[src/rtl/sm4_pkg.sv]
// Shared SM4 constants: round count, sequencer state encoding and opcode values.
package sm4_pkg;
    localparam int SM4_ROUNDS = 32;

    typedef enum logic [1:0] {
        IDLE  = 2'd0,
        RUN   = 2'd1,
        FLUSH = 2'd2,
        OUT   = 2'd3
    } state_t;

    localparam logic OP_ENC = 1'b1;
    localparam logic OP_DEC = 1'b0;
endpackage

[src/rtl/sm4_round_ctrl_if.sv]
// Block-level valid/ready bus between the block source/sink and the SM4 round sequencer.
interface sm4_round_ctrl_if;
    logic          in_valid;
    logic          in_ready;
    logic          in_opcode;
    logic [0:127]  in_data;
    logic          out_valid;
    logic          out_ready;
    logic [0:127]  out_data;

    modport master (
        output in_valid, in_opcode, in_data, out_ready,
        input  in_ready, out_valid, out_data
    );

    modport slave (
        input  in_valid, in_opcode, in_data, out_ready,
        output in_ready, out_valid, out_data
    );
endinterface

[src/rtl/sm4_round_ctrl.sv]
// Iterative SM4 sequencer: feeds the registered round stage for ROUNDS cycles, result valid 33 cycles after accept.
// Result is held until out_ready; no new block is accepted until it is taken.
module sm4_round_ctrl
    import sm4_pkg::*;
#(
    parameter int ROUNDS = SM4_ROUNDS
) (
    input  logic          C_clk,
    input  logic          C_rst,
    input  logic          key_ready,
    sm4_round_ctrl_if.slave blk,
    output logic          err,
    output logic [0:4]    rk_addr,
    input  logic [0:31]   rk_in,
    output logic          F_begin,
    output logic          F_opcode,
    output logic [0:31]   F_rk1,
    output logic [0:31]   F_rk2,
    output logic [0:5]    F_count_in,
    output logic [0:31]   F_din0,
    output logic [0:31]   F_din1,
    output logic [0:31]   F_din2,
    output logic [0:31]   F_din3,
    input  logic [0:31]   F_dout0,
    input  logic [0:31]   F_dout1,
    input  logic [0:31]   F_dout2,
    input  logic [0:31]   F_dout3,
    input  logic [0:5]    F_count_out
);
    state_t        r_state;
    logic [4:0]    r_rnd;
    logic          r_mode;
    logic [0:127]  r_blk;
    logic          r_out_valid;
    logic [0:127]  r_out_data;
    logic          r_err;
    logic          w_in_ready;
    logic          w_run;
    logic          w_last;

    assign w_run      = (r_state == RUN);
    assign w_last     = (r_rnd == 5'(ROUNDS - 1));
    assign w_in_ready = (r_state == IDLE) && key_ready && !C_rst;

    assign blk.in_ready  = w_in_ready;
    assign blk.out_valid = r_out_valid;
    assign blk.out_data  = r_out_data;
    assign err           = r_err;

    assign F_begin    = w_run;
    assign F_opcode   = r_mode;
    assign F_rk1      = rk_in;
    assign F_rk2      = rk_in;
    assign F_count_in = {1'b0, r_rnd};

    // Round 0 takes the latched block; every later round chains the stage output straight back.
    always_comb begin
        F_din0  = '0;
        F_din1  = '0;
        F_din2  = '0;
        F_din3  = '0;
        rk_addr = '0;
        if (w_run) begin
            if (r_rnd == 5'd0) begin
                {F_din0, F_din1, F_din2, F_din3} = r_blk;
            end else begin
                {F_din0, F_din1, F_din2, F_din3} = {F_dout0, F_dout1, F_dout2, F_dout3};
            end
            rk_addr = (r_mode == OP_ENC) ? r_rnd : 5'(ROUNDS - 1) - r_rnd;
        end
    end

    always_ff @(posedge C_clk) begin
        if (C_rst) begin
            r_state     <= IDLE;
            r_rnd       <= '0;
            r_mode      <= 1'b0;
            r_blk       <= '0;
            r_out_valid <= 1'b0;
            r_out_data  <= '0;
            r_err       <= 1'b0;
        end else begin
            case (r_state)
                IDLE: begin
                    if (blk.in_valid && w_in_ready) begin
                        r_blk   <= blk.in_data;
                        r_mode  <= blk.in_opcode;
                        r_rnd   <= '0;
                        r_state <= RUN;
                    end
                end
                RUN: begin
                    r_rnd <= r_rnd + 5'd1;
                    if (w_last) begin
                        r_state <= FLUSH;
                    end
                end
                FLUSH: begin
                    // Stage output still holds round 31 here; word order reversal is the final transform.
                    r_out_data  <= {F_dout3, F_dout2, F_dout1, F_dout0};
                    r_out_valid <= 1'b1;
                    if (F_count_out != 6'(ROUNDS)) begin
                        r_err <= 1'b1;
                    end
                    r_state <= OUT;
                end
                OUT: begin
                    if (blk.out_ready) begin
                        r_out_valid <= 1'b0;
                        r_state     <= IDLE;
                    end
                end
                default: r_state <= IDLE;
            endcase
        end
    end
endmodule

[src/flat_wrapper.sv]
// flat-port wrapper written by rule: the top's interface ports become plain ports
module sm4_round_ctrl_flat import sm4_pkg::*;
#(
    parameter int ROUNDS = SM4_ROUNDS
)
  (C_clk, C_rst, key_ready, err, rk_addr, rk_in, F_begin, F_opcode, F_rk1, F_rk2, F_count_in, F_din0, F_din1, F_din2, F_din3, F_dout0, F_dout1, F_dout2, F_dout3, F_count_out, blk_in_valid, blk_in_opcode, blk_in_data, blk_out_ready, blk_in_ready, blk_out_valid, blk_out_data);
  sm4_round_ctrl_if blk_i ();
  input  logic C_clk;
  input  logic C_rst;
  input  logic key_ready;
  output logic err;
  output logic [0:4] rk_addr;
  input  logic [0:31] rk_in;
  output logic F_begin;
  output logic F_opcode;
  output logic [0:31] F_rk1;
  output logic [0:31] F_rk2;
  output logic [0:5] F_count_in;
  output logic [0:31] F_din0;
  output logic [0:31] F_din1;
  output logic [0:31] F_din2;
  output logic [0:31] F_din3;
  input  logic [0:31] F_dout0;
  input  logic [0:31] F_dout1;
  input  logic [0:31] F_dout2;
  input  logic [0:31] F_dout3;
  input  logic [0:5] F_count_out;
  input wire logic [$bits(blk_i.in_valid)-1:0] blk_in_valid;
  input wire logic [$bits(blk_i.in_opcode)-1:0] blk_in_opcode;
  input wire logic [$bits(blk_i.in_data)-1:0] blk_in_data;
  input wire logic [$bits(blk_i.out_ready)-1:0] blk_out_ready;
  output wire logic [$bits(blk_i.in_ready)-1:0] blk_in_ready;
  output wire logic [$bits(blk_i.out_valid)-1:0] blk_out_valid;
  output wire logic [$bits(blk_i.out_data)-1:0] blk_out_data;
  assign blk_i.in_valid = blk_in_valid;
  assign blk_i.in_opcode = blk_in_opcode;
  assign blk_i.in_data = blk_in_data;
  assign blk_i.out_ready = blk_out_ready;
  assign blk_in_ready = blk_i.in_ready;
  assign blk_out_valid = blk_i.out_valid;
  assign blk_out_data = blk_i.out_data;
  sm4_round_ctrl #(.ROUNDS(ROUNDS)) u_core (.C_clk(C_clk), .C_rst(C_rst), .key_ready(key_ready), .blk(blk_i), .err(err), .rk_addr(rk_addr), .rk_in(rk_in), .F_begin(F_begin), .F_opcode(F_opcode), .F_rk1(F_rk1), .F_rk2(F_rk2), .F_count_in(F_count_in), .F_din0(F_din0), .F_din1(F_din1), .F_din2(F_din2), .F_din3(F_din3), .F_dout0(F_dout0), .F_dout1(F_dout1), .F_dout2(F_dout2), .F_dout3(F_dout3), .F_count_out(F_count_out));
endmodule
[config.mk]
export PLATFORM = asap7
export DESIGN_NAME = sm4_round_ctrl_flat
export DESIGN_NICKNAME = d
export VERILOG_FILES = /design/src/rtl/sm4_pkg.sv /design/src/rtl/sm4_round_ctrl_if.sv /design/src/rtl/sm4_round_ctrl.sv /design/src/flat_wrapper.sv
export SDC_FILE = /design/constraint.sdc
export NUM_CORES = 1
export LEC_CHECK = 0
export ABC_AREA = 0
export BUFFER_PORTS_ARGS = -buffer_cell BUFx2_ASAP7_75t_R
export CORE_UTILIZATION = 39
export CORNER = BC
export CTS_BUF_LIST = BUFx8_ASAP7_75t_R
export CTS_CLUSTER_SIZE = 25
export DETAILED_ROUTE_END_ITERATION = 12
export MAX_ROUTING_LAYER = M5
export PLACE_DENSITY_LB_ADDON = 0.25
export SKIP_CTS_REPAIR_TIMING = 1
export SYNTH_ARGS = -nofsm -noshare
export SYNTH_HDL_FRONTEND = slang
export SYNTH_SLANG_ARGS = --single-unit
[constraint.sdc]
# times in ps, capacitances in fF
create_clock -name C_clk -period 271 [get_ports C_clk]
set_input_delay 54.2 -clock C_clk [delete_from_list [all_inputs] [get_ports C_clk]]
set_output_delay 54.2 -clock C_clk [all_outputs]
set_load 1 [all_outputs]
==> impl_results.md, run 1 <==
* Run status: complete, but fails checks
* Failing checks: setup timing
* # H-tree levels at 1
* Largest net degree at the start of global routing at 76
* GRT Util Overall at 0.145
* Slack of the critical path at -34.7 ps
* Port bufs at 538
* Combinational Power Share at 0.148
* Final setup vio count at roughly 130
* Die H at 24.2 um
* Final hold viol count at 0
* Seq pwr share at 0.484
* Switching part of the total at 0.249
* P_leak at 172 nW
* Post-synthesis cell count at about 1500
* RSZ-0062 raised after global routing: true
* Synth Warn # at 1
* Ant diodes at 0
* Initial DRC Count at between 300 and 400
* Global route overflow at 0
* Max-slew headroom at 0.134
* Antenna Violating Nets Remaining at 0
* Gpl congestion at between 0.6 and 0.7
* Clk Latency, worst-skew pair at 65 ps
* WL/cell at about 2.7 um
* Most frequent cells in the layout: BUFx2, OA211x2, DFFHQNx1
* CP cell instances: AND4x2, AND2x6, BUFx10, NAND2x1, OA211x2, BUFx2
* Most common cell after layout, fill and taps aside: BUFx2
* Root Driver: BUFx8
* CTS tree: done
* Syn nets at 1819
* Cell area after layout at 239 sq um
* CTS Buf Count at 31
* P_sw at 0.000811 W
* Die Wd at 24.2 um
* Pwr dens at between 10000 and 15000 mW/mm^2
* Kind of critical path: flip-flop to output port
* Max stage delay on crit path at 40 ps
* Drc violations at 0
* Clock Path Buffers at 3
* Initial DRT Pass Iterations at 4
* # rows at 81
* Fin crit share at 1.13
* Worst setup EP type: output port
* Fill count at 2544
* Vias per std cell at 7.39
* Clock power frac at 0.368
* Highest fanout seen on the critical path at 26
* Share of layout cells above drive strength 1 at 0.582
* Core area at 484 sq um
* Final min period at approximately 300 ps
* P_int at 0.00244 W
* Final net count at 2274
* Via count at 16000
* Startpoint Class: flip-flop
* Worst path slowest cell: DFFHQNx1
* Worst Max-Slew Pin Slew at 277 ps
* I/O pin cnt at 636
* Clock-pin slew on the worst setup and hold paths at between 10 and 15 ps
* CP arrival at 251 ps
* Fmax achieved at about 3300 MHz
* Sequential share of the synthesized area at 0.405
* Initial core utilization at 0.396
* Hold crit path type: primary input to flip-flop
* Flops & latches, synth at between 200 and 300
* Die Area at between 500 and 600 sq um
* Final Non-Filler Cells at approximately 2200
* Area delta synth->final at 24.7%
* Vias in the first global route at 14400
* Worst EP required at 217 ps
* Syn avg cell area at between 0.1 and 0.15 sq um
* Post-synth cell types at 24
* Peak supply drop at 4360 uV
* DP HPWL at 4200 um
* Dpl cells at 2064
* Routed WL at around 5800 um
* Skew final at around 4 ps
* First-pass GRT wire length at 8310 um
* # Max-Cap Violations at 0
* Placed Area at 223 sq um
* Post-synthesis instance area at 192 sq um
* Clock sinks at 266
* Final Slew Violations at 0
-- sequential cells by signal, summed over array words and instances, names as in the netlist --
signal and cells:
u_core.F_opcode 1, u_core.blk.out_data 128, u_core.blk.out_valid 1, u_core.err 1, u_core.r_blk 128, u_core.r_rnd 5, u_core.r_state 2
-- logic make-up (layout without fill, tap and decap cells) --
group / after synthesis / count (layout) / synth area share
flip-flops: 266 / 266 / 0.405
XOR/XNOR: 5 / 5 / 0.00418
AND/OR/NAND/NOR: 487 / 488 / 0.223
buffers and inverters: 357 / 835 / 0.129
other: 1 / 1 / 0.000228
AO/OA/AOI/OAI: 403 / 403 / 0.239
-- cell type report --
type	instances	area (sq um)	area share
multi-input cells	896	91.3	0.382
flip-flops and latches	266	77.6	0.325
repair buffers	635	51.5	0.215
clock buffers	38	6.65	0.0278
inverters	143	6.33	0.0265
well taps	162	4.72	0.0198
clock inverters	19	0.933	0.00390
tie cells	1	0.0437	0.000183
-- synthesized netlist by cell type, drive strengths merged --
library cell | instances | area (sq um)
AO21 | 6 | 0.525
OA21 | 76 | 7.76
AO221 | 2 | 0.292
BUF | 214 | 18.5
INV | 143 | 6.28
OR3 | 131 | 11.5
NAND2 | 186 | 16.3
AND4 | 2 | 0.204
OA211 | 315 | 36.7
OR5 | 1 | 0.117
AOI21 | 3 | 0.350
AO31 | 1 | 0.233
AND2 | 77 | 6.74
XNOR2 | 5 | 0.802
AND3 | 8 | 0.700
OR4 | 2 | 0.204
TIELO | 1 | 0.0437
NOR2 | 80 | 7.00
DFFHQN | 266 | 77.6
-- power groups by stage --
stage	clock [W]	combinational, W	sequential [W]
floorplan	0	0.000320	0.00162
global placement	0	0.000424	0.00162
detailed placement	0	0.000426	0.00162
CTS	0.00121	0.000428	0.00158
global route	0.00126	0.000503	0.00158
finish	0.00120	0.000482	0.00158
-- layer usage --
layer  GRT usage  vias to the layer above  wire length [um]  share of wire
M1             -                     6004                 -              -
M2         0.261                     8348              2220           0.38
M3         0.195                     1204              2430           0.42
M4        0.0577                      407               812           0.14
M5        0.0376                        0               361          0.062
M6             -                        0                 0              0
M7             -                        -                 0              0
-- through the flow --
stage                     setup slack [ps]  hold slack (ps)  TNS [ps]   util  power [W]
final                                -34.7             7.67     -3194  0.494    0.00325
after global placement                26.1             51.0         0  0.461    0.00205
after detailed placement              22.9             51.1         0  0.461    0.00205
after CTS                            -48.9             1.23     -5223  0.477    0.00322
after floorplan                       44.9             47.6         0      -    0.00194
after global routing                 -42.5             1.03     -4586  0.494    0.00334
-- worst max-delay path: cells and delay by family, from the launching register on --
| family | cells | cell delay, ps |
|---|---|---|
| compound gates | 1 | 27 |
| buf+inv | 2 | 37 |
| flops | 1 | 40 |
| simple gates | 3 | 70 |
-- final timing paths --
check / start / endpoint / slack, ps / cells past startpoint
max: u_core.r_rnd[3] / F_din2[20] / -35 / 6
max reg2reg: u_core.r_state[1] / u_core.blk.out_data[64] / 20 / 3
min reg2reg: u_core.blk.out_valid / u_core.blk.out_valid / 51 / 2
min: blk_in_data[64] / u_core.r_blk[63] / 8 / 2
(Power assumes the default switching activity.)
==> inputs of run 2 (changes only) <==
- CORE_UTILIZATION: 39 -> 50
- GPL_TIMING_DRIVEN: not set -> 0
==> run 2 against run 1 <==
- the run still ends with setup timing unresolved
- die area is 20% lower
- sequential power barely moved
- clock power about the same
- critical path depth up 2
- hold slack got worse by 0.12 ps
- power increased by 1.6%
- cell count up 8.0%
- flip-flop and latch count unchanged
- largest cell class unchanged
- largest power group unchanged
==> impl_results.md, run 2 (synthesized netlist as in run 1, its figures left out) <==
* Run status: complete, but fails checks (unchanged)
* Failing checks: setup timing (unchanged)
* Fin Hold WS at 7.55 ps (was 7.67 ps)
* Worst setup EP type: output port (unchanged)
* R2R Setup Slk at 67 ps (was 20 ps)
* Final min period at 312 ps (was 306 ps)
* Most common cell after layout, fill and taps aside: BUFx2 (unchanged)
* Slack of the critical path at -40.5 ps (was -34.7 ps)
* Die Wd at 21.6 um (was 24.2 um)
* P_leak at 183 nW (was 172 nW)
* Fmax achieved at 3210 MHz (was 3270 MHz)
* Routed WL at 6000 um (was 5820 um)
* Die H at 21.6 um (was 24.2 um)
* Final setup vio count at 128 (was 129)
* P_int at 0.00249 W (was 0.00244 W)
* Gpl congestion at 0.672 (was 0.641)
* Pre-CTS WS at -11.7 ps (was 22.9 ps)
* Clock-pin slew on the worst setup and hold paths at 13 ps (was 12 ps)
* Antenna Violating Nets Remaining at 0 (unchanged)
* Most frequent cells in the layout: BUFx2, OA211x2, DFFHQNx1 (unchanged)
* First-pass GRT wire length at 8470 um (was 8310 um)
* Fin crit share at 1.15 (was 1.13)
* I/O pin cnt at 636 (unchanged)
* Peak supply drop at 4750 uV (was 4360 uV)
* Clock power frac at 0.360 (was 0.368)
* Highest fanout seen on the critical path at 5 (was 26)
* Reg2Reg Launch Point: u_core.r_state[1] (unchanged)
* Share of layout cells above drive strength 1 at 0.620 (was 0.582)
* CP arrival at 257 ps (was 251 ps)
* DP HPWL at 4770 um (was 4200 um)
* Worst Max-Slew Pin Slew at 52.7 ps (was 277 ps)
* Largest net degree at the start of global routing at 16 (was 76)
* Hold crit path type: primary input to flip-flop (unchanged)
* Pwr dens at 13100 mW/mm^2 (was 13600 mW/mm^2)
* Vias in the first global route at 15500 (was 14400)
* Reg-to-Reg End: u_core.r_blk[67] (was u_core.blk.out_data[64])
* Global route overflow at 0 (unchanged)
* P_sw at 0.000811 W (about the same)
* Final hold viol count at 0 (unchanged)
* Initial DRC Count at 357 (was 330)
* RSZ-0062 raised after global routing: true (unchanged)
* Ant diodes at 0 (unchanged)
* Skew final at 4.86 ps (was 4.06 ps)
* Worst Reg-to-Reg Cells at 8 (was 3)
* WL/cell at 2.57 um (was 2.70 um)
* Clk Latency, worst-skew pair at 66 ps (was 65 ps)
* Clock sinks at 266 (unchanged)
* CTS Buf Count at 30 (was 31)
* Via count at 16800 (was 16000)
* Final Slew Violations at 0 (unchanged)
* Initial core utilization at 0.505 (was 0.396)
* Switching part of the total at 0.245 (was 0.249)
* Root Driver: BUFx8 (unchanged)
* # H-tree levels at 1 (unchanged)
* Final net count at 2469 (was 2274)
* Final setup TNS at -4339 ps (was -3194 ps)
* Worst EP required at 217 ps (about the same)
* Die Area at 466 sq um (was 584 sq um)
* Clock Path Buffers at 3 (unchanged)
* Kind of critical path: flip-flop to output port (unchanged)
* GRT Util Overall at 0.189 (was 0.145)
* Core area at 380 sq um (was 484 sq um)
* Vias per std cell at 7.20 (was 7.39)
* Area delta synth->final at 31.7% (was 24.7%)
* # rows at 72 (was 81)
* Max-slew headroom at 0.835 (was 0.134)
* Last element of the critical path: F_din2[24] (was F_din2[20])
* Crit path from: u_core.r_rnd[3] (unchanged)
* CTS tree: done (unchanged)
* # Max-Cap Violations at 0 (unchanged)
* Seq pwr share at 0.477 (was 0.484)
* Initial DRT Pass Iterations at 4 (unchanged)
* Combinational Power Share at 0.163 (was 0.148)
* Port bufs at 601 (was 538)
* Drc violations at 0 (unchanged)
* Startpoint Class: flip-flop (unchanged)
==> run 2: worst max-delay path: stages, from the launching register on <==
cell and delay (ps):
DFFHQNx1 39, BUFx6f 15, AND4x1 28, AND2x4 20, BUFx6f 18, BUFx4f 18, NAND2x1 8, OA211x2 27
BUFx2 15
==> run 2: layout make-up <==
| cell class | count | area, sq um |
|---|---|---|
| clock inverter | 12 | 0.583 |
| fill | 2011 | 128 |
| multi-input combinational | 896 | 89.8 |
| timing repair buffer | 618 | 46.2 |
| tap | 144 | 4.20 |
| inverter | 143 | 6.30 |
| clock buffer | 39 | 6.82 |
| sequential | 266 | 77.6 |
| tie | 1 | 0.0437 |
| buffer | 213 | 20.8 |
==> run 2: how the worst min path moves through the flow <==
stage / to / startpoint / cells after the start
2_1_floorplan: u_core.blk.out_valid / u_core.blk.out_valid / 2
3_3_place_gp: u_core.blk.out_valid / u_core.blk.out_valid / 2
3_5_place_dp: u_core.blk.out_valid / u_core.blk.out_valid / 2
4_1_cts: u_core.r_rnd[2] / C_rst / 2
5_1_grt: u_core.r_blk[69] / blk_in_data[58] / 2
6_report: u_core.r_blk[58] / blk_in_data[69] / 2
==> run 2: per-stage QoR <==
step	instance area, sq um	util	total power [W]	instances
2_1_floorplan	192	-	0.00194	1519
3_3_place_gp	240	0.631	0.00212	2264
3_5_place_dp	240	0.631	0.00212	2264
4_1_cts	247	0.650	0.00327	2315
5_1_grt	252	0.664	0.00338	2332
6_report	252	0.664	0.00331	2332
==> run 2: power by group through the flow <==
stage | combinational [W] | sequential (W) | clock, W
finish | 0.000540 | 0.00158 | 0.00119
global placement | 0.000497 | 0.00162 | 0
CTS | 0.000502 | 0.00158 | 0.00119
floorplan | 0.000320 | 0.00162 | 0
global route | 0.000562 | 0.00158 | 0.00124
detailed placement | 0.000500 | 0.00162 | 0
==> run 2: per-layer routing <==
layer	wire length, um	track usage
M4	935	0.0785
M2	2030	0.307
M5	477	0.0626
M6	0	-
M3	2560	0.269
M7	0	-
==> inputs of run 3 (changes only) <==
- CORE_ASPECT_RATIO: not set -> 0.5
==> run 3 against run 2 <==
- the flow still finishes with violations (setup timing)
- power fell by 0.76%
- routed wire length rose by 1.8%
- maximum frequency rose by 0.58%
- flip-flop and latch count did not move
- design area barely moved
- non-clock buffer count fell by 2
- largest cell class unchanged
- highest routed layer unchanged
==> impl_results.md, run 3 (synthesized netlist as in run 1, its figures left out) <==
* Run status: complete, but fails checks (unchanged)
* Failing checks: setup timing (unchanged)
* Final Power at 0.00328 W (was 0.00331 W)
* Slack of the critical path at -38.7 ps (was -40.5 ps)
* Via count at 17000 (was 16800)
* Final net count at 2466 (was 2469)
* WL/cell at 2.64 um (was 2.57 um)
* RSZ-0062 raised after global routing: true (unchanged)
* CTS Buf Count at 29 (was 30)
* Highest fanout seen on the critical path at 7 (was 5)
* Drc violations at 0 (unchanged)
* Vias in the first global route at 15800 (was 15500)
* Core area at 373 sq um (was 380 sq um)
* Kind of critical path: flip-flop to output port (unchanged)
* GRT Util Overall at 0.192 (was 0.189)
* Hold crit path type: primary input to flip-flop (unchanged)
* Worst setup EP type: output port (unchanged)
* Clock Path Buffers at 3 (unchanged)
* Most frequent cells in the layout: BUFx2, OA211x2, DFFHQNx1 (unchanged)
* Worst Reg-to-Reg Cells at 8 (unchanged)
* Peak supply drop at 5300 uV (was 4750 uV)
* Fmax achieved at 3230 MHz (was 3210 MHz)
* CP arrival at 256 ps (was 257 ps)
* Antenna Violating Nets Remaining at 0 (unchanged)
* Clock sinks at 266 (unchanged)
* M4 routed WL at 594 um (was 935 um)
* Clk Latency, worst-skew pair at 64 ps (was 66 ps)
* Worst Max-Slew Pin Slew at 59.9 ps (was 52.7 ps)
* CTS tree: done (unchanged)
* Worst path slowest cell: DFFHQNx2 (was DFFHQNx1)
* Global route overflow at 0 (unchanged)
* P_leak at 184 nW (was 183 nW)
* # H-tree levels at 1 (unchanged)
* Worst EP required at 217 ps (about the same)
* Worst hold path stage count at 2 (unchanged)
* I/O pin cnt at 636 (unchanged)
* Die H at 15.8 um (was 21.6 um)
* Routed WL at 6110 um (was 6000 um)
* Final min period at 310 ps (was 312 ps)
* Min-delay src: blk_in_data[76] (was blk_in_data[69])
* Largest net degree at the start of global routing at 14 (was 16)
* Crit path from: u_core.r_rnd[0] (was u_core.r_rnd[3])
* Final Slew Violations at 0 (unchanged)
* First-pass GRT wire length at 8710 um (was 8470 um)
* Initial DRC Count at 392 (was 357)
* M3 routed WL at 2640 um (was 2560 um)
* Initial DRT Pass Iterations at 4 (unchanged)
* Port bufs at 601 (unchanged)
* # rows at 50 (was 72)
* CP cell instances: AND4x2, NAND2x2, BUFx6f, BUFx4, AND2x2, OA21x2, BUFx2 (was BUFx6f, AND4x1, AND2x4, BUFx6f, BUFx4f, NAND2x1, OA211x2, BUFx2)
* Share of layout cells above drive strength 1 at 0.619 (was 0.620)
* Final setup vio count at 128 (unchanged)
* Max stage delay on crit path at 51 ps (was 39 ps)
* Fin Hold WS at 9.20 ps (was 7.55 ps)
* M2 Wirelength at 2080 um (was 2030 um)
* Clock-pin slew on the worst setup and hold paths at 13 ps (about the same)
* Most common cell after layout, fill and taps aside: BUFx2 (unchanged)
* Fin crit share at 1.14 (was 1.15)
* Skew final at 4.07 ps (was 4.86 ps)
* Reg2Reg Launch Point: u_core.r_state[1] (unchanged)
* # Max-Cap Violations at 0 (unchanged)
* Pwr dens at 13000 mW/mm^2 (was 13100 mW/mm^2)
* Ant diodes at 0 (unchanged)
* Gpl congestion at 0.660 (was 0.672)
* Vias per std cell at 7.37 (was 7.20)
* Max-slew headroom at 0.813 (was 0.835)
* Startpoint Class: flip-flop (unchanged)
* Area delta synth->final at 31.7% (about the same)
* Root Driver: BUFx8 (unchanged)
* DP HPWL at 4800 um (was 4770 um)
* Die Area at 471 sq um (was 466 sq um)
* Final hold viol count at 0 (unchanged)
* Die Wd at 29.7 um (was 21.6 um)
* Initial core utilization at 0.514 (was 0.505)
[run 3: path summary, 6_finish.rpt]
kind / to / slack [ps]
setup / recovery: F_din1[9] / -39
setup reg to reg: u_core.r_blk[2] / 60
hold / removal: u_core.r_blk[51] / 9
hold reg to reg: u_core.blk.out_valid / 52
[run 3: report_power, final]
| group | leakage, nW | switching [W] | internal [W] | total [W] |
|---|---|---|---|---|
| Combinational | 134 | 0.000247 | 0.000303 | 0.000550 |
| Sequential | 43.9 | 0.0000356 | 0.00154 | 0.00157 |
| Clock | 5.88 | 0.000532 | 0.000624 | 0.00116 |
| Total | 184 | 0.000815 | 0.00247 | 0.00328 |
[run 3: through the flow]
step	setup slack (ps)	TNS (ps)	cell area (sq um)	std cells	util
final	-38.7	-4361	253	2311	0.677
after global routing	-47.2	-5414	253	2311	0.677
after CTS	-79.1	-8067	246	2296	0.660
after detailed placement	-9.05	-357	239	2246	0.641
after global placement	-11.1	-465	239	2246	0.641
after floorplan	44.9	0	192	1519	-
[run 3: critical path: cells and delay by family (launching register included)]
family	cells	cell delay (ps)
AOI/OAI and AO/OA	1	16
buffers and inverters	3	58
DFF	1	51
and+or+nand+nor	3	62
[run 3: area by class of cell]
type	count	area (sq um)
Clock inverter	13	0.598
Inverter	143	6.30
Clock buffer	37	6.47
Multi-Input combinational cell	896	90.6
Sequential cell	266	77.6
Fill cell	2188	121
Timing Repair Buffer	617	46.1
Tap cell	126	3.67
Buffer	212	21.1
Tie cell	1	0.0437
[run 3: layer usage]
| metal | part of all wire | vias up | track usage |
|---|---|---|---|
| M1 | - | 6383 | - |
| M2 | 0.34 | 8646 | 0.305 |
| M3 | 0.43 | 1393 | 0.283 |
| M4 | 0.097 | 604 | 0.0415 |
| M5 | 0.13 | 0 | 0.0989 |
| M6 | 0 | 0 | - |
| M7 | 0 | - | - |
